===== src/rtl/fifo_multi.sv =====
// fifo_multi: multi-lane FIFO with all-or-nothing push/pop acceptance.
// Up to ENQ_W entries are pushed and up to DEQ_W entries popped per cycle.
// Output lanes are first-word fall-through from the head pointer.
//
// Ports:
//   clk, rst_n     clock (rising edge), asynchronous active-low reset
//   flush          synchronous clear of all entries (overrides push/pop)
//   enq_num, d_in  push request count and data (lane 0 is oldest)
//   enq_ok         push of enq_num entries accepted this cycle
//   deq_num        pop request count
//   deq_ok         pop of deq_num entries accepted this cycle
//   d_out          lane i = entry at head+i, zero when lane is not valid
//   out_valid      lane i valid when count > i
//   count          occupancy; full/empty derived from it
//   err            one-cycle pulse after a rejected nonzero request
module fifo_multi #(
    parameter int DEPTH = 16,
    parameter int WIDTH = 32,
    parameter int ENQ_W = 2,
    parameter int DEQ_W = 2
) (
    input  logic                         clk,
    input  logic                         rst_n,
    input  logic                         flush,
    input  logic [$clog2(ENQ_W+1)-1:0]   enq_num,
    input  logic [ENQ_W*WIDTH-1:0]       d_in,
    output logic                         enq_ok,
    input  logic [$clog2(DEQ_W+1)-1:0]   deq_num,
    output logic                         deq_ok,
    output logic [DEQ_W*WIDTH-1:0]       d_out,
    output logic [DEQ_W-1:0]             out_valid,
    output logic [$clog2(DEPTH+1)-1:0]   count,
    output logic                         full,
    output logic                         empty,
    output logic                         err
);

    localparam int AW = $clog2(DEPTH);
    localparam int CW = $clog2(DEPTH + 1);
    localparam int EW = $clog2(ENQ_W + 1);
    localparam int XW = CW + 1;

    logic [WIDTH-1:0] mem [DEPTH];
    logic [AW-1:0]    head;
    logic [AW-1:0]    tail;
    logic [XW-1:0]    room;
    logic             push_go;
    logic             pop_go;
    logic [CW-1:0]    enq_amt;
    logic [CW-1:0]    deq_amt;

    // Free space includes slots released by an accepted pop in the same cycle.
    always_comb begin
        deq_ok  = XW'(deq_num) <= XW'(count);
        room    = XW'(DEPTH) - XW'(count) + (deq_ok ? XW'(deq_num) : '0);
        enq_ok  = XW'(enq_num) <= room;
        push_go = enq_ok && !flush;
        pop_go  = deq_ok && !flush;
        enq_amt = push_go ? CW'(enq_num) : '0;
        deq_amt = pop_go  ? CW'(deq_num) : '0;
    end

    always_ff @(posedge clk or negedge rst_n) begin
        if (!rst_n) begin
            head  <= '0;
            tail  <= '0;
            count <= '0;
            err   <= 1'b0;
        end else if (flush) begin
            head  <= '0;
            tail  <= '0;
            count <= '0;
            err   <= 1'b0;
        end else begin
            head  <= head + AW'(deq_amt);
            tail  <= tail + AW'(enq_amt);
            count <= count + enq_amt - deq_amt;
            err   <= ((enq_num != '0) && !enq_ok) || ((deq_num != '0) && !deq_ok);
        end
    end

    // Storage array carries no reset; validity is tracked by count alone.
    always_ff @(posedge clk) begin
        if (push_go) begin
            for (int unsigned i = 0; i < ENQ_W; i++) begin
                if (EW'(i) < enq_num) begin
                    mem[tail + AW'(i)] <= d_in[i*WIDTH +: WIDTH];
                end
            end
        end
    end

    always_comb begin
        full  = (count == CW'(DEPTH));
        empty = (count == '0);
        d_out = '0;
        for (int unsigned i = 0; i < DEQ_W; i++) begin
            out_valid[i] = count > CW'(i);
            if (out_valid[i]) begin
                d_out[i*WIDTH +: WIDTH] = mem[head + AW'(i)];
            end
        end
    end

endmodule


===== config.mk =====
export PLATFORM = asap7
export DESIGN_NAME = fifo_multi
export DESIGN_NICKNAME = d
export VERILOG_FILES = /design/src/rtl/fifo_multi.sv
export SDC_FILE = /design/constraint.sdc
export NUM_CORES = 1
export LEC_CHECK = 0
export ABC_AREA = 1
export ABC_CLOCK_PERIOD_IN_PS = 1180
export BUFFER_PORTS_ARGS = -buffer_cell BUFx2_ASAP7_75t_R
export CORE_MARGIN = 2
export CORE_UTILIZATION = 50
export CORNER = WC
export DETAILED_ROUTE_END_ITERATION = 16
export PLACE_DENSITY = 0.8
export SLEW_MARGIN = 5
export SYNTH_ARGS = -nofsm -noshare
export SYNTH_HDL_FRONTEND = slang
export SYNTH_SLANG_ARGS = --single-unit

===== constraint.sdc =====
# times in ps, capacitances in fF
create_clock -name clk -period 1180 [get_ports clk]
set_input_delay 59 -clock clk [delete_from_list [all_inputs] [get_ports clk]]
set_output_delay 59 -clock clk [all_outputs]
set_load 2 [all_outputs]

==> flow_metrics.tcl, run 1 <==
set metrics [dict create \
    synthXorXnorAreaFrac_pct 0.0241 \
    post_cts.resized_instances 0 \
    timing.hold.ws_ps 9.62 \
    critPathArrivalTime_ps 999 \
    global_routing_usage_summed_across_all_routing_layers_pct 14.9 \
    die_area_um2 1640 \
    clock_tree_from_tritoncts "built" \
    final_wtd_congestion 0.622 \
    crit_path_top_delay_cell "DFFASRHQNx1_ASAP7_75t_R" \
    syn2layout_area_growth_pct 1.81 \
    cp_max_fo 109 \
    cts_buffers 31 \
    layout.cells.most_common "OAI21x1_ASAP7_75t_R" \
    postRouteAntennaNets 0 \
    routed_wirelength_um 21400 \
    drt_drc_violations_left 0 \
    synth_cell_type_count 40 \
    maxClockFrequency_ghz 0.945 \
    max-clock-path-buffers 3 \
    core_area_um2 1320 \
    die_width_um 40.5 \
    synth_top_cell_area_share_pct 28.6 \
    initial_core_util_pct 50.6 \
    mostFrequentLayoutCells "OAI21x1_ASAP7_75t_R (1630), INVx1_ASAP7_75t_R (582), NAND2x1_ASAP7_75t_R (540)" \
    cts.sink_count 526 \
    die_span_in_y_um 40.5 \
    pre_cts_slack_ps 185 \
    max-vdd-ir-drop_mv 1.79 \
    post_route_cells_drive_above_1_share_pct 13.0 \
    wire_length_of_the_first_global_routing_pass_um 30100 \
    post_synth_and_or_nand_nor_area_fraction_pct 21.3 \
    mappedNetlistArea_um2 666 \
    insertion_delay_ps 158 \
    setup.worst_path.start_class "flop" \
    synth.avg_cell_area_um2 0.124 \
    power.switching_fraction_pct 43.8 \
    clock-root-buffer "BUFx8_ASAP7_75t_R" \
    cell_breakdown_of_the_critical_path "NOR2x1, BUFx6f, BUFx5, INVx1, OA21x2, OA211x2, OR3x1, AOI21x1, BUFx2" \
    synthesized_area_fraction_occupied_by_ao_oa_aoi_and_oai_cells_pct 43.8 \
    gate_count_after_technology_mapping 5357 \
    grt_overflow_total 0 \
    crit_required_ps 1121 \
    placed_wire_length_estimate_after_detailed_placement_um 13300 \
    power_dissipated_by_switching_net_loads_mw 0.934 \
    grt_setup_unrepaired "false" \
    combinational_family_with_the_most_area_after_synthesis "compound AO/OA/AOI/OAI gates" \
    synth_seq_cells 526 \
    post-route-util_pct 51.5 \
    critPathKind "flop to output pin" \
    cp-end-kind "output pin" \
    setup_violations 0 \
    top_post_synthesis_cells_by_area "OAI21x1_ASAP7_75t_R (29%), DFFHQNx1_ASAP7_75t_R (22%), NAND3x1_ASAP7_75t_R (12%)" \
    finalClockSkew_ps 16.7 \
    synth-seq-area-share_pct 23.2 \
    ys_async_sr_fraction_pct 2.66 \
    number_of_endpoints_with_negative_hold_slack_in_the_final_report 0 \
    drt_iter0_drc 1364 \
    synth_largest_area_cell "OAI21x1_ASAP7_75t_R" \
    n_antenna_cell 0 \
    yosysWarningCount 1 \
    via_count_of_the_first_global_routing_pass 45800 \
    via_density 9.77 \
    critical_path.top_delay_family "buffers and inverters" \
    slew_headroom_pct 4.52 \
    holdCritPathClass "primary input to flop" \
    fin_ws_ps 122 \
    avgRoutedWirePerCell_um 3.85 \
    cell_internal_pwr_mw 1.19 \
    vias 54300 \
    drt-pass1-iter-count 5 \
    cts_htree_levels 1 \
    synth-main-ff-cell "DFFHQNx1_ASAP7_75t_R" \
    clkSlewWorstSetupHoldPaths_ps 25 \
    ratio_of_final_minimum_period_to_clock_period_pct 89.7 \
    power_leakage_nw 6410 \
    outcome "finished clean" \
    largest_net_degree_at_the_start_of_global_routing 110 \
    final_nets 5280 \
    power.density_cell_area_nw_per_um2 3140 \
    worst-slew-pin-transition_ps 306 \
    slew_viol_final 0 \
    port_buffers 146 \
    rows 134 \
    power.share.clock_pct 16.2 \
    cpPeakStageDelay_ps 144 \
    fin_setup_tns_ps 0 \
    max_cap_viols 0 \
    comb_power_share_pct 52.5 \
    synth_fa_ha_area_share_pct 0.184 \
    timing.critical_path.buf_inv 4 \
    finalCriticalPeriod_ps 1058 \
    seq_power_share_pct 31.3 \
    ioPinCount 147 \
]
==> synth_stat cells, types with 3 or more instances <==
master,number
OAI21x1_ASAP7_75t_R,1630
INVx1_ASAP7_75t_R,601
NAND2x1_ASAP7_75t_R,540
NAND3x1_ASAP7_75t_R,515
DFFHQNx1_ASAP7_75t_R,512
BUFx2_ASAP7_75t_R,501
AO22x1_ASAP7_75t_R,226
AO221x1_ASAP7_75t_R,193
OA21x2_ASAP7_75t_R,121
AOI21x1_ASAP7_75t_R,86
BUFx3_ASAP7_75t_R,82
NOR2x1_ASAP7_75t_R,55
AO21x1_ASAP7_75t_R,43
AOI221x1_ASAP7_75t_R,41
AOI22x1_ASAP7_75t_R,25
AND2x2_ASAP7_75t_R,24
INVx8_ASAP7_75t_R,23
AND3x1_ASAP7_75t_R,18
OR3x1_ASAP7_75t_R,18
AOI211x1_ASAP7_75t_R,16
OA211x2_ASAP7_75t_R,16
DFFASRHQNx1_ASAP7_75t_R,14
BUFx4_ASAP7_75t_R,13
BUFx6f_ASAP7_75t_R,9
FAx1_ASAP7_75t_R,6
AO32x1_ASAP7_75t_R,5
AND5x1_ASAP7_75t_R,3
INVx2_ASAP7_75t_R,3
INVx4_ASAP7_75t_R,3
==> final timing paths <==
check / from / depth (start not counted) / endpoint / slack (ps)
max: head[1] / 9 / d_out[4] / 122
min reg2reg: mem[10][7] / 3 / mem[10][7] / 92
max in group asynchronous: rst_n / 6 / head[3] / 1116
min in group asynchronous: rst_n / 6 / count[1] / 20
max reg2reg: count[4] / 17 / mem[5][28] / 137
min: deq_num[0] / 4 / head[0] / 10
==> state kept, by name, indices dropped and copies added (netlist names) <==
signal	count
count	5
err	1
head	4
mem	512
tail	4
==> power groups by stage <==
| stage | registers, mW | clock network (mW) | logic [mW] |
|---|---|---|---|
| 2_1_floorplan | 0.675 | 0 | 0.894 |
| 3_3_place_gp | 0.679 | 0 | 1.09 |
| 3_5_place_dp | 0.681 | 0 | 1.10 |
| 4_1_cts | 0.667 | 0.338 | 1.10 |
| 5_1_grt | 0.672 | 0.350 | 1.16 |
| 6_report | 0.666 | 0.344 | 1.12 |
==> repair_timing <==
item | 4_1_cts | 5_1_grt
setup buffers | 0 | 0
hold endpoints to repair | 19 | 0
hold buffers | 13 | 0
==> cells by family after synthesis <==
family                     Yosys count
and+or+nand+nor                   1181
adders and majority gates            6
DFF                                526
xor gates and xnor gates             1
buffers and inverters             1240
AOI/OAI and AO/OA                 2402
other                                1
==> per-stage QoR <==
step	power, mW	instance area [µm²]	instances
2_1_floorplan	1.57	666	5370
3_5_place_dp	1.78	663	5492
5_1_grt	2.18	678	5561
6_report	2.13	678	5561
4_1_cts	2.11	678	5560
3_3_place_gp	1.77	663	5492
==> layer usage <==
metal | vias to the layer above | track usage [%] | wire (µm)
M7 | - | 0 | 1
M6 | 6 | 0 | 71
M5 | 56 | 3.81 | 984
M4 | 880 | 6.92 | 4560
M3 | 6224 | 29.9 | 10000
M2 | 28900 | 32.2 | 5780
M1 | 18200 | - | -
==> layout make-up <==
class / instances / area, µm²
tap: 336 / 9.80
tie: 14 / 0.612
sequential: 526 / 155
timing repair buffer: 407 / 33.9
clock buffer: 51 / 13.0
inverter: 633 / 31.0
multi-input combinational: 3590 / 434
fill: 6321 / 639
clock inverter: 4 / 0.656
==> worst reg2reg max path: stages (launching register included) <==
cell and delay, ps:
DFFASRHQNx1_ASAP7_75t_R 136, NAND3x2_ASAP7_75t_R 47, INVx1_ASAP7_75t_R 23, NAND2x1_ASAP7_75t_R 25, AO21x1_ASAP7_75t_R 53, AND2x2_ASAP7_75t_R 48
FAx1_ASAP7_75t_R 80, OAI21x1_ASAP7_75t_R 30, AOI21x1_ASAP7_75t_R 30, INVx1_ASAP7_75t_R 21, OAI21x1_ASAP7_75t_R 28, AOI21x1_ASAP7_75t_R 30
NAND2x2_ASAP7_75t_R 115, BUFx5_ASAP7_75t_R 118, BUFx6f_ASAP7_75t_R 108, OAI21x1_ASAP7_75t_R 81, NAND2x1_ASAP7_75t_R 32, OAI21x1_ASAP7_75t_R 18
(Power assumes the default switching activity.)
==> run 2: changes to the inputs <==
Settings changed: GPL_TIMING_DRIVEN set to 0.
==> run 2 against run 1 <==
  * Register-to-register slack worse by 100 ps
  * Clock skew is 5.0 ps lower
  * First-iteration DRC count is 0.29% higher
  * Routed wire length is 17% higher
  * Critical endpoint is now count[3]
  * Largest cell class unchanged
  * Largest power group unchanged
  * Highest routed layer unchanged
==> flow_metrics.tcl, run 2 (synthesized netlist as in run 1, its figures left out) <==
set metrics [dict create \
    finalNonFillerCells 5928 \
    vias 58400 \
    max-vdd-ir-drop_mv 1.59 \
    clkSlewWorstSetupHoldPaths_ps 25 \
    dpl-instance-area_um2 687 \
    setup_violations 0 \
    n_antenna_cell 0 \
    finalCriticalPeriod_ps 1144 \
    core_area_um2 1320 \
    cts.sink_count 526 \
    post-route-util_pct 53.4 \
    finalClockSkew_ps 11.6 \
    post-route-cell-area_um2 704 \
    global_routing_usage_summed_across_all_routing_layers_pct 17.3 \
    avgRoutedWirePerCell_um 4.23 \
    worst-slew-pin-transition_ps 248 \
    timing.reg2reg.setup_slack_ps 36 \
    slew_headroom_pct 22.4 \
    drt_iter0_drc 1368 \
    cts_htree_levels 2 \
    max_cap_viols 0 \
    wire_length_of_the_first_global_routing_pass_um 33600 \
    m3_length_um 11000 \
    rows 134 \
    post_route_cells_drive_above_1_share_pct 18.4 \
    setup.worst_path.start_class "flop" \
    outcome "finished clean" \
    cts_buffers 35 \
    insertion_delay_ps 142 \
    max-clock-path-buffers 3 \
    power.density_cell_area_nw_per_um2 3270 \
    postRouteAntennaNets 0 \
    clock-root-buffer "BUFx8_ASAP7_75t_R" \
    critPathArrivalTime_ps 1260 \
    die_width_um 40.5 \
    slew_viol_final 0 \
    clock_tree_from_tritoncts "built" \
    placed_cells 5851 \
    syn2layout_area_growth_pct 5.67 \
    power_leakage_nw 6900 \
    largest_reg_flops 512 \
    via_count_of_the_first_global_routing_pass 48300 \
    die_span_in_y_um 40.5 \
    placed_wire_length_estimate_after_detailed_placement_um 19400 \
    ratio_of_final_minimum_period_to_clock_period_pct 96.9 \
    drt-pass1-iter-count 5 \
    layout.cells.most_common "OAI21x1_ASAP7_75t_R" \
    grt_overflow_total 0 \
    via_density 9.85 \
    largest-register "mem" \
    largest_net_degree_at_the_start_of_global_routing 22 \
    drt_drc_violations_left 0 \
    reg.largest.list "mem: 512 flops, count: 5 flops" \
    routed_wirelength_um 25100 \
    number_of_endpoints_with_negative_hold_slack_in_the_final_report 0 \
    final_wtd_congestion 0.709 \
    cp_max_fo 10 \
    die_area_um2 1640 \
    route.m4.wl_um 4930 \
    final_nets 5643 \
    holdCritPathClass "primary input to flop" \
    wirelength_m2_um 6980 \
    ioPinCount 147 \
    critPathKind "flop to flop" \
    cp-end-kind "flop" \
    maxClockFrequency_ghz 0.874 \
    crit_required_ps 1296 \
    port_buffers 145 \
    mostFrequentLayoutCells "OAI21x1_ASAP7_75t_R (1630), BUFx2_ASAP7_75t_R (667), INVx1_ASAP7_75t_R (601)" \
    initial_core_util_pct 50.6 \
]
[run 2: cell count changes in the layout (fill, tap and decap cells not counted), sizes merged]
cell	delta
CKINVDC	-1
BUF	+365
INV	+3
[run 2: what timing repair did]
action                                  CTS  global route
gates resized for setup                   0             1
endpoints found under the setup margin    0             3
hold buffers                             11             0
setup buffers                             0             3
hold endpoints to repair                 19             0
[run 2: routing by layer]
metal	up-vias	track usage (%)	part of all wire, %
M3	7011	32.3	44
M1	19000	-	-
M7	-	0.262	0.18
M5	161	8.12	7.9
M6	18	0.258	0.61
M2	30900	34.4	28
M4	1313	10.5	20
[run 2: report_power, final]
part	switching, mW	leakage (nW)	internal, mW
registers	0.0470	1570	0.618
logic	0.838	4990	0.407
clock network	0.166	335	0.215
[run 2: final timing paths]
path                            start         to  depth (start not counted)
setup / recovery             count[1]   count[3]                         20
hold / removal             deq_num[0]    head[0]                          4
setup reg to reg             count[1]   count[3]                         20
hold reg to reg             mem[6][9]  mem[6][9]                          3
max in group asynchronous       rst_n    tail[3]                          5
min in group asynchronous       rst_n   count[3]                          5
[run 2: critical path: stages (launching register included)]
cell,delay (ps)
DFFASRHQNx1_ASAP7_75t_R,125
INVx2_ASAP7_75t_R,48
NAND2x1_ASAP7_75t_R,22
NAND2x1_ASAP7_75t_R,29
AO21x1_ASAP7_75t_R,29
BUFx2_ASAP7_75t_R,37
AND2x2_ASAP7_75t_R,40
FAx1_ASAP7_75t_R,82
OAI21x1_ASAP7_75t_R,30
AOI21x1_ASAP7_75t_R,31
AOI21x1_ASAP7_75t_R,23
OAI21x1_ASAP7_75t_R,37
NOR2x2_ASAP7_75t_R,51
BUFx3_ASAP7_75t_R,70
BUFx3_ASAP7_75t_R,68
FAx1_ASAP7_75t_R,149
FAx1_ASAP7_75t_R,55
INVx1_ASAP7_75t_R,47
FAx1_ASAP7_75t_R,61
OR3x1_ASAP7_75t_R,41
AND3x1_ASAP7_75t_R,35
[run 2: layout make-up]
class / count / area, µm²
plain buffers: 607 / 46.6
clock buffers: 57 / 15.3
clock inverters: 6 / 0.437
fillers: 6439 / 613
inverters: 633 / 30.4
multi-input cells: 3590 / 434
flip-flops and latches: 526 / 155
well taps: 336 / 9.80
tie cells: 14 / 0.612
repair buffers: 159 / 11.6
[run 2: stage by stage]
step	hold slack [ps]	TNS, ps	power (mW)	setup slack (ps)
2_1_floorplan	30.8	0	1.57	157
3_3_place_gp	78.1	0	1.87	44.6
3_5_place_dp	78.3	0	1.88	30.1
4_1_cts	11.3	0	2.24	25.7
5_1_grt	13.5	-1.67	2.32	-1.67
6_report	16.0	0	2.30	36.4
==> run 3: changes to the inputs <==
Settings changed: MAX_ROUTING_LAYER set to M5.
==> run 3 against run 2 <==
  * Sequential share of layout area did not move
  * Via count rose by 0.76%
  * Die area did not move
  * Clock skew fell by 1.5 ps
  * Critical path depth did not move
  * Highest routed layer is now M5
==> flow_metrics.tcl, run 3 (synthesized netlist as in run 1, its figures left out) <==
set metrics [dict create \
    seq_power_share_pct 29.0 \
    postRouteAntennaNets 0 \
    routed_wirelength_um 25100 \
    number_of_endpoints_with_negative_hold_slack_in_the_final_report 0 \
    initial_core_util_pct 50.6 \
    setup.worst_path.start_class "flop" \
    worstReg2RegEnd "count[3]" \
    core_area_um2 1320 \
    cp-end-kind "flop" \
    vias 58800 \
    cts_htree_levels 2 \
    die_span_in_y_um 40.5 \
    comb_power_share_pct 54.4 \
    largest_net_degree_at_the_start_of_global_routing 22 \
    grt_overflow_total 0 \
    slew_viol_final 0 \
    power.density_cell_area_nw_per_um2 3270 \
    finalCriticalPeriod_ps 1146 \
    holdCritPathClass "primary input to flop" \
    fin_setup_tns_ps 0 \
    post-route-cell-area_um2 704 \
    max-clock-path-buffers 3 \
    finalNonFillerCells 5928 \
    dpl-instance-area_um2 687 \
    critPathArrivalTime_ps 1262 \
    max_cap_viols 0 \
    power_dissipated_by_switching_net_loads_mw 1.05 \
    maxClockFrequency_ghz 0.873 \
    insertion_delay_ps 142 \
    pre_cts_slack_ps 29.9 \
    timing.rr.start "count[1]" \
    placed_wire_length_estimate_after_detailed_placement_um 19400 \
    clock-root-buffer "BUFx8_ASAP7_75t_R" \
    clock_tree_from_tritoncts "built" \
    final_wtd_congestion 0.812 \
    cts_buffers 35 \
    post-route-util_pct 53.4 \
    holdCritStartpoint "deq_num[0]" \
    timing.hold.ws_ps 16.8 \
    via_density 9.92 \
    via_count_of_the_first_global_routing_pass 47900 \
    number_of_cell_instances_on_the_worst_register_to_register_path 20 \
    n_antenna_cell 0 \
    critPathKind "flop to flop" \
    setup_violations 0 \
    fin_ws_ps 34.4 \
    drt_drc_violations_left 0 \
    port_buffers 145 \
    worst-slew-pin-transition_ps 247 \
    drt_iter0_drc 1540 \
    largest_reg_flops 512 \
    reg.largest.list "mem: 512 flops, count: 5 flops" \
    wire_length_of_the_first_global_routing_pass_um 33800 \
    final.fill_count 6439 \
    critPathLaunch "count[1]" \
    die_width_um 40.5 \
    max-vdd-ir-drop_mv 1.59 \
    cts.sink_count 526 \
    largest-register "mem" \
    timing.reg2reg.setup_slack_ps 34 \
    drt-pass1-iter-count 5 \
    die_area_um2 1640 \
    crit_path_top_delay_cell "FAx1_ASAP7_75t_R" \
    total_power_mw 2.30 \
    rows 134 \
    post_route_cells_drive_above_1_share_pct 18.4 \
    avgRoutedWirePerCell_um 4.23 \
    finalClockSkew_ps 10.1 \
    crit_required_ps 1296 \
    power.share.clock_pct 16.6 \
    min_delay_endpoint "head[0]" \
    syn2layout_area_growth_pct 5.67 \
    cp_max_fo 10 \
    hold_path_depth 4 \
    outcome "finished clean" \
    ioPinCount 147 \
    global_routing_usage_summed_across_all_routing_layers_pct 22.6 \
    cell_internal_pwr_mw 1.24 \
    clkSlewWorstSetupHoldPaths_ps 24 \
    cell_breakdown_of_the_critical_path "INVx2, NAND2x1, NAND2x1, AO21x1, BUFx2, AND2x2, FAx1, OAI21x1, AOI21x1, AOI21x1, OAI21x1, NOR2x2, BUFx3, BUFx3, FAx1, FAx1, INVx1, FAx1, OR3x1, AND3x1" \
    power.switching_fraction_pct 45.8 \
    mostFrequentLayoutCells "OAI21x1_ASAP7_75t_R (1630), BUFx2_ASAP7_75t_R (667), INVx1_ASAP7_75t_R (601)" \
    ratio_of_final_minimum_period_to_clock_period_pct 97.1 \
    crit_path_frequent_cell "FAx1_ASAP7_75t_R" \
    placed_cells 5851 \
    power_leakage_nw 6900 \
    layout.cells.most_common "OAI21x1_ASAP7_75t_R" \
    cpPeakStageDelay_ps 150 \
    final_nets 5643 \
    slew_headroom_pct 22.9 \
]
run 3: what timing repair did:
item	4_1_cts	5_1_grt
setup buffers	0	3
resized for setup	0	1
endpoints found under the setup margin	0	3
hold endpoints to repair	19	0
hold buffers	11	0
run 3: layout make-up:
| class | instances | area, µm² | area share [%] |
|---|---|---|---|
| flip-flops and latches | 526 | 155 | 22.0 |
| clock buffers | 57 | 15.3 | 2.17 |
| multi-input cells | 3590 | 434 | 61.7 |
| repair buffers | 159 | 11.6 | 1.65 |
| well taps | 336 | 9.80 | 1.39 |
| tie cells | 14 | 0.612 | 0.0870 |
| plain buffers | 607 | 46.6 | 6.62 |
| inverters | 633 | 30.4 | 4.32 |
| clock inverters | 6 | 0.437 | 0.0622 |
run 3: metal layers:
layer	wire length (µm)	part of all wire (%)	GRT usage [%]	vias up
M7	0	0	-	-
M6	0	0	-	0
M5	1520	6.1	5.86	0
M4	4790	19	8.30	1115
M3	11500	46	34.2	7075
M2	7280	29	36.5	31700
M1	-	-	-	19000
run 3: worst max-delay path by stage:
stage | to | slack (ps) | cells past startpoint
finish | count[3] | 34 | 20
global route | count[3] | -3 | 20
CTS | count[3] | 26 | 20
detailed placement | count[3] | 30 | 20
global placement | count[3] | 44 | 20
floorplan | count[3] | 157 | 20
run 3: critical path, delay by kind of cell, from the launching register on:
family,cells,cell delay [ps]
AO/OA/AOI/OAI,5,149
AND/OR/NAND/NOR,6,218
flip-flops,1,123
adder cells (fa/ha/maj),4,348
buffers and inverters,5,272
run 3: power by group through the flow:
| stage | sequential (mW) | combinational [mW] | clock [mW] |
|---|---|---|---|
| after CTS | 0.667 | 1.20 | 0.375 |
| final | 0.667 | 1.25 | 0.382 |
| after detailed placement | 0.680 | 1.20 | 0 |
| after floorplan | 0.675 | 0.894 | 0 |
| after global routing | 0.672 | 1.26 | 0.387 |
| after global placement | 0.679 | 1.19 | 0 |
